$ cat config.mk
export PLATFORM = ihp-sg13g2
export DESIGN_NAME = hazard_stall_unit
export DESIGN_NICKNAME = d
export VERILOG_FILES = /design/src/rtl/hazard_stall_unit.sv
export SDC_FILE = /design/constraint.sdc
export NUM_CORES = 1
export LEC_CHECK = 0
export ABC_AREA = 1
export BUFFER_PORTS_ARGS = -buffer_cell sg13g2_buf_2
export CORE_AREA = 24 24 87 90
export DETAILED_ROUTE_END_ITERATION = 10
export DIE_AREA = 0 0 111 114
export GPL_TIMING_DRIVEN = 0
export SYNTH_ARGS = -nofsm -noshare
export SYNTH_HDL_FRONTEND = slang
export SYNTH_SLANG_ARGS = --single-unit
$ cat constraint.sdc
create_clock -name Clk -period 1.45 [get_ports Clk]
set_input_delay 0 -clock Clk [delete_from_list [all_inputs] [get_ports Clk]]
set_output_delay 0 -clock Clk [all_outputs]
set_load 0.1 [all_outputs]
$ cat src/rtl/hazard_stall_unit.sv
// Load-use / branch hazard controller beside the ID stage of a 5-stage MIPS pipeline.
// Latency: stall outputs are Mealy (same cycle as detect); total stall = LOAD_LAT cycles; flush = 1 cycle.
// Backpressure: deasserts PCWrite/IFIDWrite to hold IF and ID; HazardControl inserts an ID/EX bubble.
//
// Ports:
//   Clk, Reset         - pipeline clock, synchronous active-high reset
//   IDEX_MemRead/Rt    - load in EX and its destination register
//   IFID_Rs/Rt/UsesRt  - source registers of the ID instruction (UsesRt qualifies Rt)
//   BranchTaken        - branch/jump resolved taken this cycle
//   PCWrite, IFIDWrite - hold enables (1 = update)
//   HazardControl      - zero control into ID/EX
//   IFIDFlush          - clear IF/ID to NOP on next edge
//   StallActive        - FSM is in STALL
// Optional build macro HAZARD_PERF_CNT_EN adds StallCycles[31:0] and FlushCount[15:0].
module hazard_stall_unit #(
  parameter int REG_ADDR_W = 5,
  parameter int LOAD_LAT   = 1,
  parameter int CNT_W      = 3
) (
  input  logic                  Clk,
  input  logic                  Reset,
  input  logic                  IDEX_MemRead,
  input  logic [REG_ADDR_W-1:0] IDEX_Rt,
  input  logic [REG_ADDR_W-1:0] IFID_Rs,
  input  logic [REG_ADDR_W-1:0] IFID_Rt,
  input  logic                  IFID_UsesRt,
  input  logic                  BranchTaken,
  output logic                  PCWrite,
  output logic                  IFIDWrite,
  output logic                  HazardControl,
  output logic                  IFIDFlush,
`ifdef HAZARD_PERF_CNT_EN
  output logic [31:0]           StallCycles,
  output logic [15:0]           FlushCount,
`endif
  output logic                  StallActive
);

  generate
    if ((LOAD_LAT < 1) || (LOAD_LAT > (2 ** CNT_W) - 1)) begin : g_bad_load_lat
      $error("hazard_stall_unit: LOAD_LAT must be in 1..2^CNT_W-1");
    end
  endgenerate

  // The detect cycle already counts as the first stall cycle, so the STALL
  // state only covers the remaining LOAD_LAT-1 cycles (counter loads LOAD_LAT-2).
  localparam bit               MULTI_CYCLE = (LOAD_LAT > 1);
  localparam logic [CNT_W-1:0] CNT_INIT    = MULTI_CYCLE ? CNT_W'(LOAD_LAT - 2) : '0;

  typedef enum logic [1:0] {
    IDLE  = 2'd0,
    STALL = 2'd1,
    FLUSH = 2'd2
  } state_t;

  state_t           state, state_nxt;
  logic [CNT_W-1:0] cnt, cnt_nxt;
  logic             hz;

  // x0 is hard-wired zero, so a load "to" it never creates a dependency.
  assign hz = IDEX_MemRead && (IDEX_Rt != '0) &&
              ((IDEX_Rt == IFID_Rs) || (IFID_UsesRt && (IDEX_Rt == IFID_Rt)));

  always_ff @(posedge Clk) begin
    if (Reset) begin
      state <= IDLE;
      cnt   <= '0;
    end else begin
      state <= state_nxt;
      cnt   <= cnt_nxt;
    end
  end

  always_comb begin
    state_nxt     = state;
    cnt_nxt       = cnt;
    PCWrite       = 1'b1;
    IFIDWrite     = 1'b1;
    HazardControl = 1'b0;
    IFIDFlush     = 1'b0;
    StallActive   = 1'b0;

    case (state)
      IDLE: begin
        // A taken branch squashes the ID instruction, so its hazard is moot.
        if (BranchTaken) begin
          state_nxt = FLUSH;
        end else if (hz) begin
          PCWrite       = 1'b0;
          IFIDWrite     = 1'b0;
          HazardControl = 1'b1;
          if (MULTI_CYCLE) begin
            state_nxt = STALL;
            cnt_nxt   = CNT_INIT;
          end
        end
      end

      STALL: begin
        PCWrite       = 1'b0;
        IFIDWrite     = 1'b0;
        HazardControl = 1'b1;
        StallActive   = 1'b1;
        // hz is not re-checked here: the bubble now in EX cannot re-fire it.
        if (BranchTaken) begin
          state_nxt = FLUSH;
          cnt_nxt   = '0;
        end else if (cnt == '0) begin
          state_nxt = IDLE;
        end else begin
          cnt_nxt = cnt - 1'b1;
        end
      end

      FLUSH: begin
        HazardControl = 1'b1;
        IFIDFlush     = 1'b1;
        state_nxt     = IDLE;
      end

      default: begin
        state_nxt = IDLE;
        cnt_nxt   = '0;
      end
    endcase

    // Reset overrides everything so a reset cycle never stalls or flushes.
    if (Reset) begin
      PCWrite       = 1'b1;
      IFIDWrite     = 1'b1;
      HazardControl = 1'b0;
      IFIDFlush     = 1'b0;
      StallActive   = 1'b0;
    end
  end

`ifdef HAZARD_PERF_CNT_EN
  always_ff @(posedge Clk) begin
    if (Reset) begin
      StallCycles <= '0;
      FlushCount  <= '0;
    end else begin
      if (!PCWrite) begin
        StallCycles <= StallCycles + 32'd1;
      end
      // FLUSH always returns to IDLE, so every cycle heading into it is an entry.
      if (state_nxt == FLUSH) begin
        FlushCount <= FlushCount + 16'd1;
      end
    end
  end
`endif

endmodule
Word level (Yosys, flattened, before mapping):

Cells that the tools add are included.

* output and inout port bits: 5
* logic and storage cells: 41
* bits of input ports: 20
* flip-flop bits (word level): 5

* bitwise gates (word level): 1
* mux-type cells: 19
* reduce and logical (&&, ||, !) cells: 11
* add/sub/neg operators: 1
* equality and inequality tests: 7

Operators with widths (count)
* equality test 5 bit: 2
* two-way mux 1 bit: 10
* two-way mux 2 bit: 3
* two-way mux 3 bit: 2
* != test 3 bit, second input constant: 2
* one-hot mux 3 bit (2 select lines): 1
* nonzero test 5 bit: 1
* one-hot mux 1 bit (2 select lines): 2
* one-hot mux 2 bit (2 select lines): 1
* AND reduction 2 bit: 2
* OR reduction 2 bit: 2
* logical AND 1 bit: 3
* zero test 3 bit: 1
* subtractor 3 x 1 -> 3 bit, second input constant: 1
* equality test 2 x 1 -> 1 bit, second input constant: 1
* equality test 2 bit, second input constant: 1
* zero test 2 bit: 1
* != test 2 bit, second input constant: 1
* logical OR 1 bit: 1
* inverter 1 bit: 1

Logic depth before layout (Yosys ltp):

Gate-level depths: netlist (run 1).

* word-level depth: 8
* mapped depth: 8
* depth with buffers taken out: 8

Least setup slack after synthesis (run 1):

Ideal clock, no wire load.

* path kind: flip-flop to output port
* start point: register state[1]
* end point: output port HazardControl
* data arrival time: 1188 ps
* setup slack: 262 ps
* cell stages (with the launch flop): 5
* buffers on the path: 0
* data required time: 1450 ps
* cell sequence: dfrbpq_1 > inv_1 > nor2_1 > inv_1 > nand2_2

* longest elaborated chain between the ends: 4
* elaborated cells on any way between the ends: 6
* classes of those cells: eq/ne (2); mux (2); reduce/logical (2)

Ends and longest elaborated chain
* from (decl): RTL line 56 `state_t state, state_nxt;`
* from (signal assigned): RTL line 69 `state <= state_nxt;`
* equality test 2 x 1 -> 1 bit or equality test 2 bit (tied branches): RTL line 83 `case (state)`
* OR reduction 2 bit (no source line)
* one-hot mux 1 bit (2 select lines) (*): RTL line 83
* two-way mux 1 bit (*): RTL line 128 `if (Reset) begin`
* to (decl): RTL line 30 `output logic HazardControl,`

Mark *: on every way between the ends. The rest lies on a longest branch, timed or not.

Final worst setup path (run 1):

* start point: register state[1]
* end point: output port PCWrite

* longest elaborated chain between the ends: 3
* elaborated cells on any way between the ends: 4
* classes of those cells: eq/ne (1); mux (2); reduce/logical (1)

Ends and longest elaborated chain
* equality test 2 x 1 -> 1 bit or zero test 2 bit (tied branches): RTL line 83
* one-hot mux 1 bit (2 select lines) (*): RTL line 83
* two-way mux 1 bit (*): RTL line 128
* to (decl): RTL line 28 `output logic PCWrite,`

Marks and branches as above.

==> results.rst, run 1 <==
.. list-table::
   :header-rows: 1

   * - Metric
     - Value
   * - Power in combinational cells
     - 0.0640 mW
   * - Worst Path Arrival
     - 0.78 ns
   * - RSZ-0062 raised after global routing
     - false
   * - Quantity of I/O buffers inserted on ports
     - 23
   * - First-pass GRT wire length
     - 2310 microns
   * - Part of the Yosys area used for sequential elements
     - 11.2%
   * - Worst path top cell family by delay
     - buffers and inverters
   * - Startpoint class of the critical path
     - register
   * - Routed wirelength normalized by instance count
     - 22.2 microns
   * - Biggest consumer
     - combinational cells
   * - Result of the run
     - finished clean
   * - Critical path start-end classification
     - reg -> out
   * - Biggest cell delay along the critical path
     - 0.19 ns
   * - Metal3 wire length
     - 779 microns
   * - Resized cells post-CTS
     - 0
   * - Count of boundary I/O pins
     - 25
   * - Filler cells
     - 304
   * - Total negative slack
     - 0 ns
   * - Pins Over Slew Limit
     - 0
   * - Syn Inst Count
     - 46
   * - Endpoint type of the worst setup path
     - output port
   * - Number of cells on the worst reg-to-reg path
     - 1
   * - Total routing usage reported by global routing
     - 1.66%
   * - Total of flip-flops plus latches after synthesis
     - 1
   * - Pins over their fanout limit
     - 0
   * - Detail Route Antenna Nets
     - 0
   * - Worst-case headroom to the max-slew limit
     - 91.2%
   * - Power spent charging and discharging nets
     - 0.0363 mW
   * - Pre-CTS setup slack
     - 0.626 ns
   * - Clock latency reported for the late side of the worst-skew pair
     - 0 ns
   * - Chip width
     - 111 microns
   * - Most common cell in the synthesized netlist
     - sg13g2_nand2_1
   * - Crit path buffers/inverters
     - 2
   * - Nets in the synthesized netlist
     - 66
   * - Largest net degree at the start of global routing
     - 5
   * - Core area
     - 0.00380 sq mm
   * - Final wirelength
     - 1530 microns
   * - Cell taking the most area after synthesis
     - sg13g2_nand2_1
   * - Number of buffers inserted for hold repair after clock tree synthesis
     - 0
   * - Area taken by multi-input logic gates
     - 319 sq um
   * - Sw frac
     - 34.8%
   * - Final worst hold slack
     - 0.142 ns
   * - Critical R2R Launch
     - state[1]
   * - Required arrival time at the worst endpoint
     - 1.45 ns
   * - Global placer's final weighted congestion
     - 0.524
   * - Number of global-route vias before repair
     - 346
   * - Worst clock skew on the final layout
     - 0 ns
   * - Die Area
     - 0.0127 sq mm
   * - Metal4 WL
     - 0 microns
   * - Number of core rows
     - 16
   * - Register bank with the most flops
     - state
   * - Start point of the critical path
     - state[1]
   * - Count of final setup violators
     - 0
   * - Area overhead of the layout relative to synthesis
     - 47.9%
   * - Final WS setup
     - 0.669 ns
   * - Worst hold-check path type
     - in -> reg
   * - Power in sequential cells
     - 0.0399 mW
   * - Worst-path maximum fanout
     - 3
   * - Post-synthesis instance area
     - 435 sq um
   * - Inserted tap cell count
     - 0
   * - Reg area
     - 49.0 sq um
   * - Final worst-path cycle share
     - 53.8%
   * - Aggregate global routing overflow
     - 0
   * - DIE HEIGHT
     - 114 microns
   * - Highest clock rate
     - 1280 MHz
   * - Via density per instance
     - 4.33
   * - Initial drt markers
     - 12
   * - Initial Utilization
     - 11.5%
   * - Post-synthesis area per instance
     - 9.47 sq um
   * - Number of distinct standard cells referenced by the synthesized netlist
     - 15
   * - Flip-flop cell with the highest count after synthesis
     - sg13g2_dfrbpq_1
   * - Most area-consuming cells after synthesis
     - sg13g2_nand2_1, sg13g2_xnor2_1, sg13g2_dfrbpq_1, sg13g2_nor2_1, sg13g2_inv_1
   * - Top cell types by occurrence after synthesis
     - sg13g2_nand2_1, sg13g2_inv_1, sg13g2_nor2_1
   * - Worst hold path depth
     - 2
   * - Sequential share of power
     - 38.3%
   * - Transition at the pin with the smallest max-transition slack
     - 0.220 ns
   * - Count of unresolved DRC violations after routing
     - 0
   * - Shortest period the worst path allows
     - 0.781 ns
   * - Cell area after placement
     - 644 sq um
   * - Max rail drop VDD
     - 1.49 mV
   * - Layout Nets
     - 91
   * - Flip-flop count of the largest register, all copies and words added
     - 1
   * - Number of detailed-routing iterations run before antenna repair
     - 2
   * - PwrDens
     - 162 mW/mm^2
   * - Static leakage
     - 196 nW
   * - Final-report hold violation count
     - 0
   * - Metal2 wire length
     - 751 microns
   * - Crit path to
     - PCWrite
   * - Setup slack, reg-to-reg
     - 1.04 ns
   * - Relative contribution of combinational cells to total power
     - 61.5%
   * - Fraction of layout cells with a size suffix above 1
     - 36.2%
   * - CP max stage cell
     - sg13g2_buf_2
   * - Largest registers
     - state: 1 flops
   * - Antenna fix cells
     - 0
   * - Cell chain of the critical path
     - nor2_1 -> nand3_1 -> a21oi_1 -> nand2_2 -> buf_1 -> buf_2
   * - Post-detailed-placement half-perimeter wirelength
     - 1460 microns
   * - Synth Warn #
     - 1
   * - Number of buffers inserted by post-CTS setup repair
     - 0
   * - Number of antenna violations at the first check in global routing
     - 0
   * - Endpoint of the most critical register-to-register path
     - state[1]
   * - Power Internal
     - 0.0676 mW
   * - Area share of the largest cell type after synthesis
     - 18.3%
   * - Critical Path Stages
     - 6
   * - Area of all placed cells without fillers
     - 644 sq um
   * - Clock input transition at the sequential cells of the worst setup and hold paths
     - 0 ns
   * - Via count
     - 299
   * - Count of maximum capacitance violations
     - 0
-- layout by cell type, fill, tap and decap left out --
cell type,count
sg13g2_dfrbpq_1,1
sg13g2_nand3_1,2
sg13g2_xor2_1,2
sg13g2_nor2_1,6
sg13g2_nor2b_1,1
sg13g2_buf_2,23
sg13g2_nand2b_1,2
sg13g2_nand2_1,11
sg13g2_tielo,1
sg13g2_a21oi_1,1
sg13g2_tiehi,1
sg13g2_nand2_2,2
sg13g2_inv_1,7
sg13g2_nor3_1,2
sg13g2_buf_1,2
sg13g2_xnor2_1,5
-- per-layer routing --
metal,track usage (%),up-vias,share of wire (%)
Metal2,3.82,122,49
Metal5,0,-,0
Metal4,0,0,0
Metal3,2.93,0,51
Metal1,-,177,-
-- per-stage QoR --
step	utilization [%]	power [mW]	std cells
2_1_floorplan	-	0.0765	46
6_report	16.9	0.104	69
3_5_place_dp	16.9	0.104	69
5_1_grt	16.9	0.111	69
3_3_place_gp	16.9	0.102	69
4_1_cts	16.9	0.104	69
-- final cells by class --
cell class	instances	share of cell area, %
tie	2	2.25
multi-input combinational	34	49.6
inverter	7	5.92
timing repair buffer	23	32.4
sequential	1	7.61
buffer	2	2.25
-- kinds of logic after synthesis --
kind of cell	after synthesis	synth area share, %
compound gates	1	2.08
xor+xnor	7	23.3
buf+inv	9	12.1
flops	1	11.2
other cells	2	3.33
simple gates	26	47.9
-- power groups by stage --
stage	Combinational [mW]	Sequential [mW]	Clock, mW
2_1_floorplan	0.0368	0.0397	0
3_3_place_gp	0.0622	0.0398	0
3_5_place_dp	0.0640	0.0399	0
4_1_cts	0.0643	0.0399	0
5_1_grt	0.0711	0.0401	0
-- worst min path at each step --
stage                     slack (ns)  startpoint        to
after global placement          0.13       Reset  state[1]
final                           0.14       Reset  state[1]
after CTS                       0.14       Reset  state[1]
after global routing            0.16       Reset  state[1]
after detailed placement        0.14       Reset  state[1]
after floorplan                 0.06       Reset  state[1]
Note: power is estimated with default switching activity, not from simulation.
==> run 2, diff against run 1 <==
==> constraint.sdc (replaced) <==
create_clock -name Clk -period 0.8 [get_ports Clk]
set_input_delay 0 -clock Clk [delete_from_list [all_inputs] [get_ports Clk]]
set_output_delay 0 -clock Clk [all_outputs]
set_load 0.1 [all_outputs]
==> run 2 against run 1 <==
Against the previous run:
- die area unchanged
- sequential power rose by 82%
- critical path depth unchanged
- design area is 5.4% higher
- critical path type unchanged
==> results.rst, run 2 (same netlist as run 1, synthesis figures left out) <==
.. list-table::
   :header-rows: 1

   * - Metric
     - Value
   * - Count of final setup violators
     - 0
   * - Pins Over Slew Limit
     - 0
   * - Clock latency reported for the late side of the worst-skew pair
     - 0 ns
   * - Total routing usage reported by global routing
     - 1.64%
   * - Count of unresolved DRC violations after routing
     - 0
   * - Number of buffers inserted for hold repair after clock tree synthesis
     - 0
   * - Inserted tap cell count
     - 0
   * - Most common cell after layout, fill and taps aside
     - sg13g2_buf_2
   * - Via density per instance
     - 4.22
   * - Die Area
     - 0.0127 sq mm
   * - Start point of the critical path
     - state[1]
   * - Worst path top cell family by delay
     - simple AND/OR/NAND/NOR gates
   * - Via count
     - 291
   * - Number of global-route vias before repair
     - 357
   * - Biggest consumer
     - combinational cells
   * - Count of boundary I/O pins
     - 25
   * - Initial drt markers
     - 13
   * - Max rail drop VDD
     - 1.24 mV
   * - Critical Path Stages
     - 6
   * - Startpoint class of the critical path
     - register
   * - Transition at the pin with the smallest max-transition slack
     - 0.217 ns
   * - Relative contribution of combinational cells to total power
     - 62.1%
   * - Global placer's final weighted congestion
     - 0.524
   * - Highest clock rate
     - 1400 MHz
   * - Crit path buffers/inverters
     - 2
   * - Worst clock skew on the final layout
     - 0 ns
   * - Required arrival time at the worst endpoint
     - 0.80 ns
   * - Top library cells by usage in the layout, fill and taps aside
     - sg13g2_buf_2, sg13g2_nand2_1, sg13g2_inv_1
   * - Biggest cell delay along the critical path
     - 0.18 ns
   * - Antenna fix cells
     - 0
   * - First-pass GRT wire length
     - 2300 microns
   * - Worst-path maximum fanout
     - 3
   * - Final wirelength
     - 1500 microns
   * - Number of buffers inserted by post-CTS setup repair
     - 0
   * - Aggregate global routing overflow
     - 0
   * - Number of cells on the worst reg-to-reg path
     - 1
   * - Worst-case headroom to the max-slew limit
     - 91.3%
   * - Final worst-path cycle share
     - 89.6%
   * - Total negative slack
     - 0 ns
   * - Worst hold-check path type
     - in -> reg
   * - Pins over their fanout limit
     - 0
   * - Power spent charging and discharging nets
     - 0.0669 mW
   * - Shortest period the worst path allows
     - 0.716 ns
   * - PwrDens
     - 283 mW/mm^2
   * - Setup slack, reg-to-reg
     - 0.39 ns
   * - Largest registers
     - state: 1 flops
   * - Number of antenna violations at the first check in global routing
     - 0
   * - Critical path start-end classification
     - reg -> out
   * - Number of detailed-routing iterations run before antenna repair
     - 3
   * - Initial Utilization
     - 11.5%
   * - Clock input transition at the sequential cells of the worst setup and hold paths
     - 0 ns
   * - Chip width
     - 111 microns
   * - Post-detailed-placement half-perimeter wirelength
     - 1440 microns
   * - Detail Route Antenna Nets
     - 0
   * - Area overhead of the layout relative to synthesis
     - 55.8%
   * - Final worst hold slack
     - 0.148 ns
   * - CP max stage cell
     - sg13g2_dfrbpq_1
   * - Fraction of layout cells with a size suffix above 1
     - 40.6%
   * - Power Internal
     - 0.125 mW
   * - Flip-flop count of the largest register, all copies and words added
     - 1
   * - Sequential share of power
     - 37.8%
   * - Register bank with the most flops
     - state
   * - Crit path to
     - PCWrite
   * - Core area
     - 0.00380 sq mm
   * - DIE HEIGHT
     - 114 microns
   * - Final Util
     - 17.8%
   * - Critical R2R Launch
     - state[1]
   * - Endpoint type of the worst setup path
     - output port
   * - Routed wirelength normalized by instance count
     - 21.8 microns
   * - Power in sequential cells
     - 0.0725 mW
   * - Final-report hold violation count
     - 0
   * - Power in combinational cells
     - 0.119 mW
   * - Filler cells
     - 298
   * - Result of the run
     - finished clean
   * - Worst Path Arrival
     - 0.72 ns
   * - Sw frac
     - 34.9%
   * - Layout Nets
     - 91
   * - Endpoint of the most critical register-to-register path
     - state[1]
   * - Cell chain of the critical path
     - nor2_1 -> nand3_1 -> a21oi_1 -> nand2_2 -> buf_2 -> buf_8
   * - Quantity of I/O buffers inserted on ports
     - 23
   * - Static leakage
     - 196 nW
   * - Largest net degree at the start of global routing
     - 5
   * - Count of maximum capacitance violations
     - 0
   * - Number of core rows
     - 16
run 2: cell count changes in the layout (fill, tap and decap cells not counted):
cell	delta
sg13g2_buf_1	-1
sg13g2_nor2_1	-2
sg13g2_buf_4	+2
sg13g2_buf_8	+1
sg13g2_nor2_2	+2
sg13g2_buf_2	-2
run 2: final cells by class:
cell class,count,area [sq um],share of cell area (%)
plain buffers,2,16.3,2.41
inverters,7,38.1,5.61
multi-input cells,34,327,48.1
flip-flops and latches,1,49.0,7.22
tie cells,2,14.5,2.14
repair buffers,23,234,34.5
run 2: power groups by stage:
stage,registers (mW),logic (mW),clock network [mW]
4_1_cts,0.0724,0.117,0
3_3_place_gp,0.0722,0.114,0
5_1_grt,0.0728,0.132,0
2_1_floorplan,0.0720,0.0672,0
3_5_place_dp,0.0724,0.117,0
run 2: what timing repair did:
action / in CTS / in global routing
gates resized for setup: 1 / 4
endpoints found under the hold margin: 0 / 0
pin swaps: 0 / 2
setup endpoints to repair: 1 / 3
run 2: worst min path at each step:
stage | slack (ns) | cells after the start | end | startpoint
after detailed placement | 0.15 | 2 | state[1] | Reset
after global placement | 0.14 | 2 | state[1] | Reset
after global routing | 0.16 | 2 | state[1] | Reset
after floorplan | 0.06 | 1 | state[1] | Reset
after CTS | 0.15 | 2 | state[1] | Reset
final | 0.15 | 2 | state[1] | Reset
run 2: metal layers:
layer / vias to the layer above / wire length [microns] / GRT usage (%)
Metal1: 177 / - / -
Metal2: 114 / 674 / 3.39
Metal3: 0 / 829 / 3.15
Metal4: 0 / 0 / 0
Metal5: - / 0 / 0
run 2: metrics by stage:
| step | cell area [sq um] | cells | setup slack, ns | power, mW |
|---|---|---|---|---|
| after floorplan | 441 | 46 | -0.179 | 0.139 |
| after global placement | 650 | 69 | 0.00443 | 0.186 |
| after detailed placement | 650 | 69 | -0.0105 | 0.189 |
| after CTS | 655 | 69 | 0.0124 | 0.190 |
| after global routing | 679 | 69 | -0.000945 | 0.204 |
| final | 679 | 69 | 0.0836 | 0.192 |
==> run 3, diff against run 2 <==
--- a/config.mk
+++ b/config.mk
@@ -11,6 +11,7 @@
 export DETAILED_ROUTE_END_ITERATION = 10
 export DIE_AREA = 0 0 111 114
 export GPL_TIMING_DRIVEN = 0
+export PLACE_DENSITY_LB_ADDON = 0.3
 export SYNTH_ARGS = -nofsm -noshare
 export SYNTH_HDL_FRONTEND = slang
 export SYNTH_SLANG_ARGS = --single-unit
==> run 3 against run 2 <==
Against the previous run:
- first-iteration DRC count did not move
- largest cell class unchanged
- routed wire length decreased by 0.86%
- largest power group unchanged
- via count decreased by 5.5%
- total power rose by 0.79%
- design area rose by 1.3%
==> results.rst, run 3 (same netlist as run 1, synthesis figures left out) <==
.. list-table::
   :header-rows: 1

   * - Metric
     - Value
   * - Final wirelength
     - 1490 microns
   * - Number of global-route vias before repair
     - 359
   * - Largest net degree at the start of global routing
     - 5
   * - Setup slack, reg-to-reg
     - 0.40 ns
   * - Count of maximum capacitance violations
     - 0
   * - Biggest consumer
     - combinational cells
   * - Relative contribution of combinational cells to total power
     - 62.5%
   * - Sw frac
     - 34.4%
   * - Antenna fix cells
     - 0
   * - Worst-case headroom to the max-slew limit
     - 91.3%
   * - Initial Utilization
     - 11.5%
   * - Largest registers
     - state: 1 flops
   * - Clock latency reported for the late side of the worst-skew pair
     - 0 ns
   * - Flip-flop count of the largest register, all copies and words added
     - 1
   * - Power in combinational cells
     - 0.121 mW
   * - Startpoint class of the critical path
     - register
   * - Required arrival time at the worst endpoint
     - 0.80 ns
   * - Critical R2R Launch
     - state[1]
   * - Quantity of I/O buffers inserted on ports
     - 23
   * - Metal4 WL
     - 0 microns
   * - Most common cell after layout, fill and taps aside
     - sg13g2_buf_2
   * - Count of boundary I/O pins
     - 25
   * - Worst clock skew on the final layout
     - 0 ns
   * - Result of the run
     - finished clean
   * - Cell area after placement
     - 650 sq um
   * - Pins over their fanout limit
     - 0
   * - Number of buffers inserted for hold repair after clock tree synthesis
     - 0
   * - Pins Over Slew Limit
     - 0
   * - Number of cells on the worst reg-to-reg path
     - 1
   * - CP max stage cell
     - sg13g2_dfrbpq_1
   * - Crit path buffers/inverters
     - 2
   * - Via density per instance
     - 3.99
   * - Filler cells
     - 288
   * - Area overhead of the layout relative to synthesis
     - 57.9%
   * - Biggest cell delay along the critical path
     - 0.17 ns
   * - Final-report hold violation count
     - 0
   * - Via count
     - 275
   * - Cell chain of the critical path
     - nor2_1 -> nand3_1 -> a21oi_1 -> nand2_2 -> buf_2 -> buf_8
   * - Aggregate global routing overflow
     - 0
   * - Register bank with the most flops
     - state
   * - Number of core rows
     - 16
   * - Crit path to
     - PCWrite
   * - Sequential share of power
     - 37.4%
   * - Metal2 wire length
     - 827 microns
   * - Layout Nets
     - 91
   * - First-pass GRT wire length
     - 2290 microns
   * - Area taken by multi-input logic gates
     - 327 sq um
   * - Total routing usage reported by global routing
     - 1.64%
   * - Worst hold-check path type
     - in -> reg
   * - Max rail drop VDD
     - 1.61 mV
   * - Total negative slack
     - 0 ns
   * - Critical path start-end classification
     - reg -> out
   * - Number of buffers inserted by post-CTS setup repair
     - 0
   * - Initial drt markers
     - 13
   * - Worst Path Arrival
     - 0.71 ns
   * - Count of final setup violators
     - 0
   * - Reg area
     - 49.0 sq um
   * - Critical Path Stages
     - 6
   * - Clock input transition at the sequential cells of the worst setup and hold paths
     - 0 ns
   * - Final worst-path cycle share
     - 88.7%
   * - Number of antenna violations at the first check in global routing
     - 0
   * - Metal3 wire length
     - 662 microns
   * - Transition at the pin with the smallest max-transition slack
     - 0.218 ns
   * - Start point of the critical path
     - state[1]
   * - Count of unresolved DRC violations after routing
     - 0
   * - PwrDens
     - 281 mW/mm^2
   * - Highest clock rate
     - 1410 MHz
   * - Power in sequential cells
     - 0.0724 mW
   * - Inserted tap cell count
     - 0
   * - Power Internal
     - 0.127 mW
   * - Area of all placed cells without fillers
     - 688 sq um
   * - Power spent charging and discharging nets
     - 0.0665 mW
   * - Die Area
     - 0.0127 sq mm
   * - Global placer's final weighted congestion
     - 0.519
   * - Detail Route Antenna Nets
     - 0
   * - Chip width
     - 111 microns
   * - Worst-path maximum fanout
     - 3
   * - Static leakage
     - 196 nW
   * - DIE HEIGHT
     - 114 microns
   * - Fraction of layout cells with a size suffix above 1
     - 40.6%
   * - Routed wirelength normalized by instance count
     - 21.6 microns
   * - Worst path top cell family by delay
     - simple AND/OR/NAND/NOR gates
   * - Shortest period the worst path allows
     - 0.710 ns
   * - Endpoint type of the worst setup path
     - output port
   * - Core area
     - 0.00380 sq mm
   * - Top library cells by usage in the layout, fill and taps aside
     - sg13g2_buf_2, sg13g2_nand2_1, sg13g2_inv_1
   * - Number of detailed-routing iterations run before antenna repair
     - 2
   * - Endpoint of the most critical register-to-register path
     - state[1]
run 3: changes by cell type in the layout (fill, tap and decap cells not counted):
cell          delta
sg13g2_buf_4     -1
sg13g2_buf_8     +1
run 3: worst min path at each step:
stage	start	depth (start not counted)	slack (ns)	to
5_1_grt	Reset	2	0.17	state[1]
3_3_place_gp	Reset	2	0.14	state[1]
3_5_place_dp	Reset	2	0.14	state[1]
6_report	Reset	2	0.14	state[1]
4_1_cts	Reset	2	0.14	state[1]
2_1_floorplan	Reset	1	0.06	state[1]
run 3: cell type report:
cell class                 instances  area share, %
multi-input combinational         34           47.5
timing repair buffer              23           35.4
sequential                         1           7.12
inverter                           7           5.54
buffer                             2           2.37
tie                                2           2.11
run 3: power by group through the flow:
stage	Clock, mW	Sequential, mW	Combinational [mW]
floorplan	0	0.0720	0.0672
global placement	0	0.0723	0.115
detailed placement	0	0.0723	0.116
CTS	0	0.0723	0.116
global route	0	0.0728	0.134
run 3: metal layers:
metal | track usage (%) | share of wire (%) | vias up
Metal1 | - | - | 177
Metal5 | 0 | 0 | -
Metal4 | 0 | 0 | 0
Metal3 | 2.78 | 44 | 0
Metal2 | 3.93 | 56 | 98
run 3: per-stage QoR:
| stage | util, % | hold WS (ns) | std cells | total power [mW] | worst slack (ns) |
|---|---|---|---|---|---|
| 6_report | 18.1 | 0.143 | 69 | 0.193 | 0.0903 |
| 5_1_grt | 18.1 | 0.166 | 69 | 0.207 | -0.000492 |
| 4_1_cts | 17.1 | 0.143 | 69 | 0.189 | 0.00617 |
| 3_5_place_dp | 17.1 | 0.142 | 69 | 0.188 | 0.00861 |
| 3_3_place_gp | 17.1 | 0.142 | 69 | 0.187 | 0.0179 |
| 2_1_floorplan | - | 0.0581 | 46 | 0.139 | -0.179 |
run 3: what timing repair did:
item,4_1_cts,5_1_grt
setup endpoints to repair,0,3
gates resized for setup,0,6
endpoints found under the hold margin,0,0
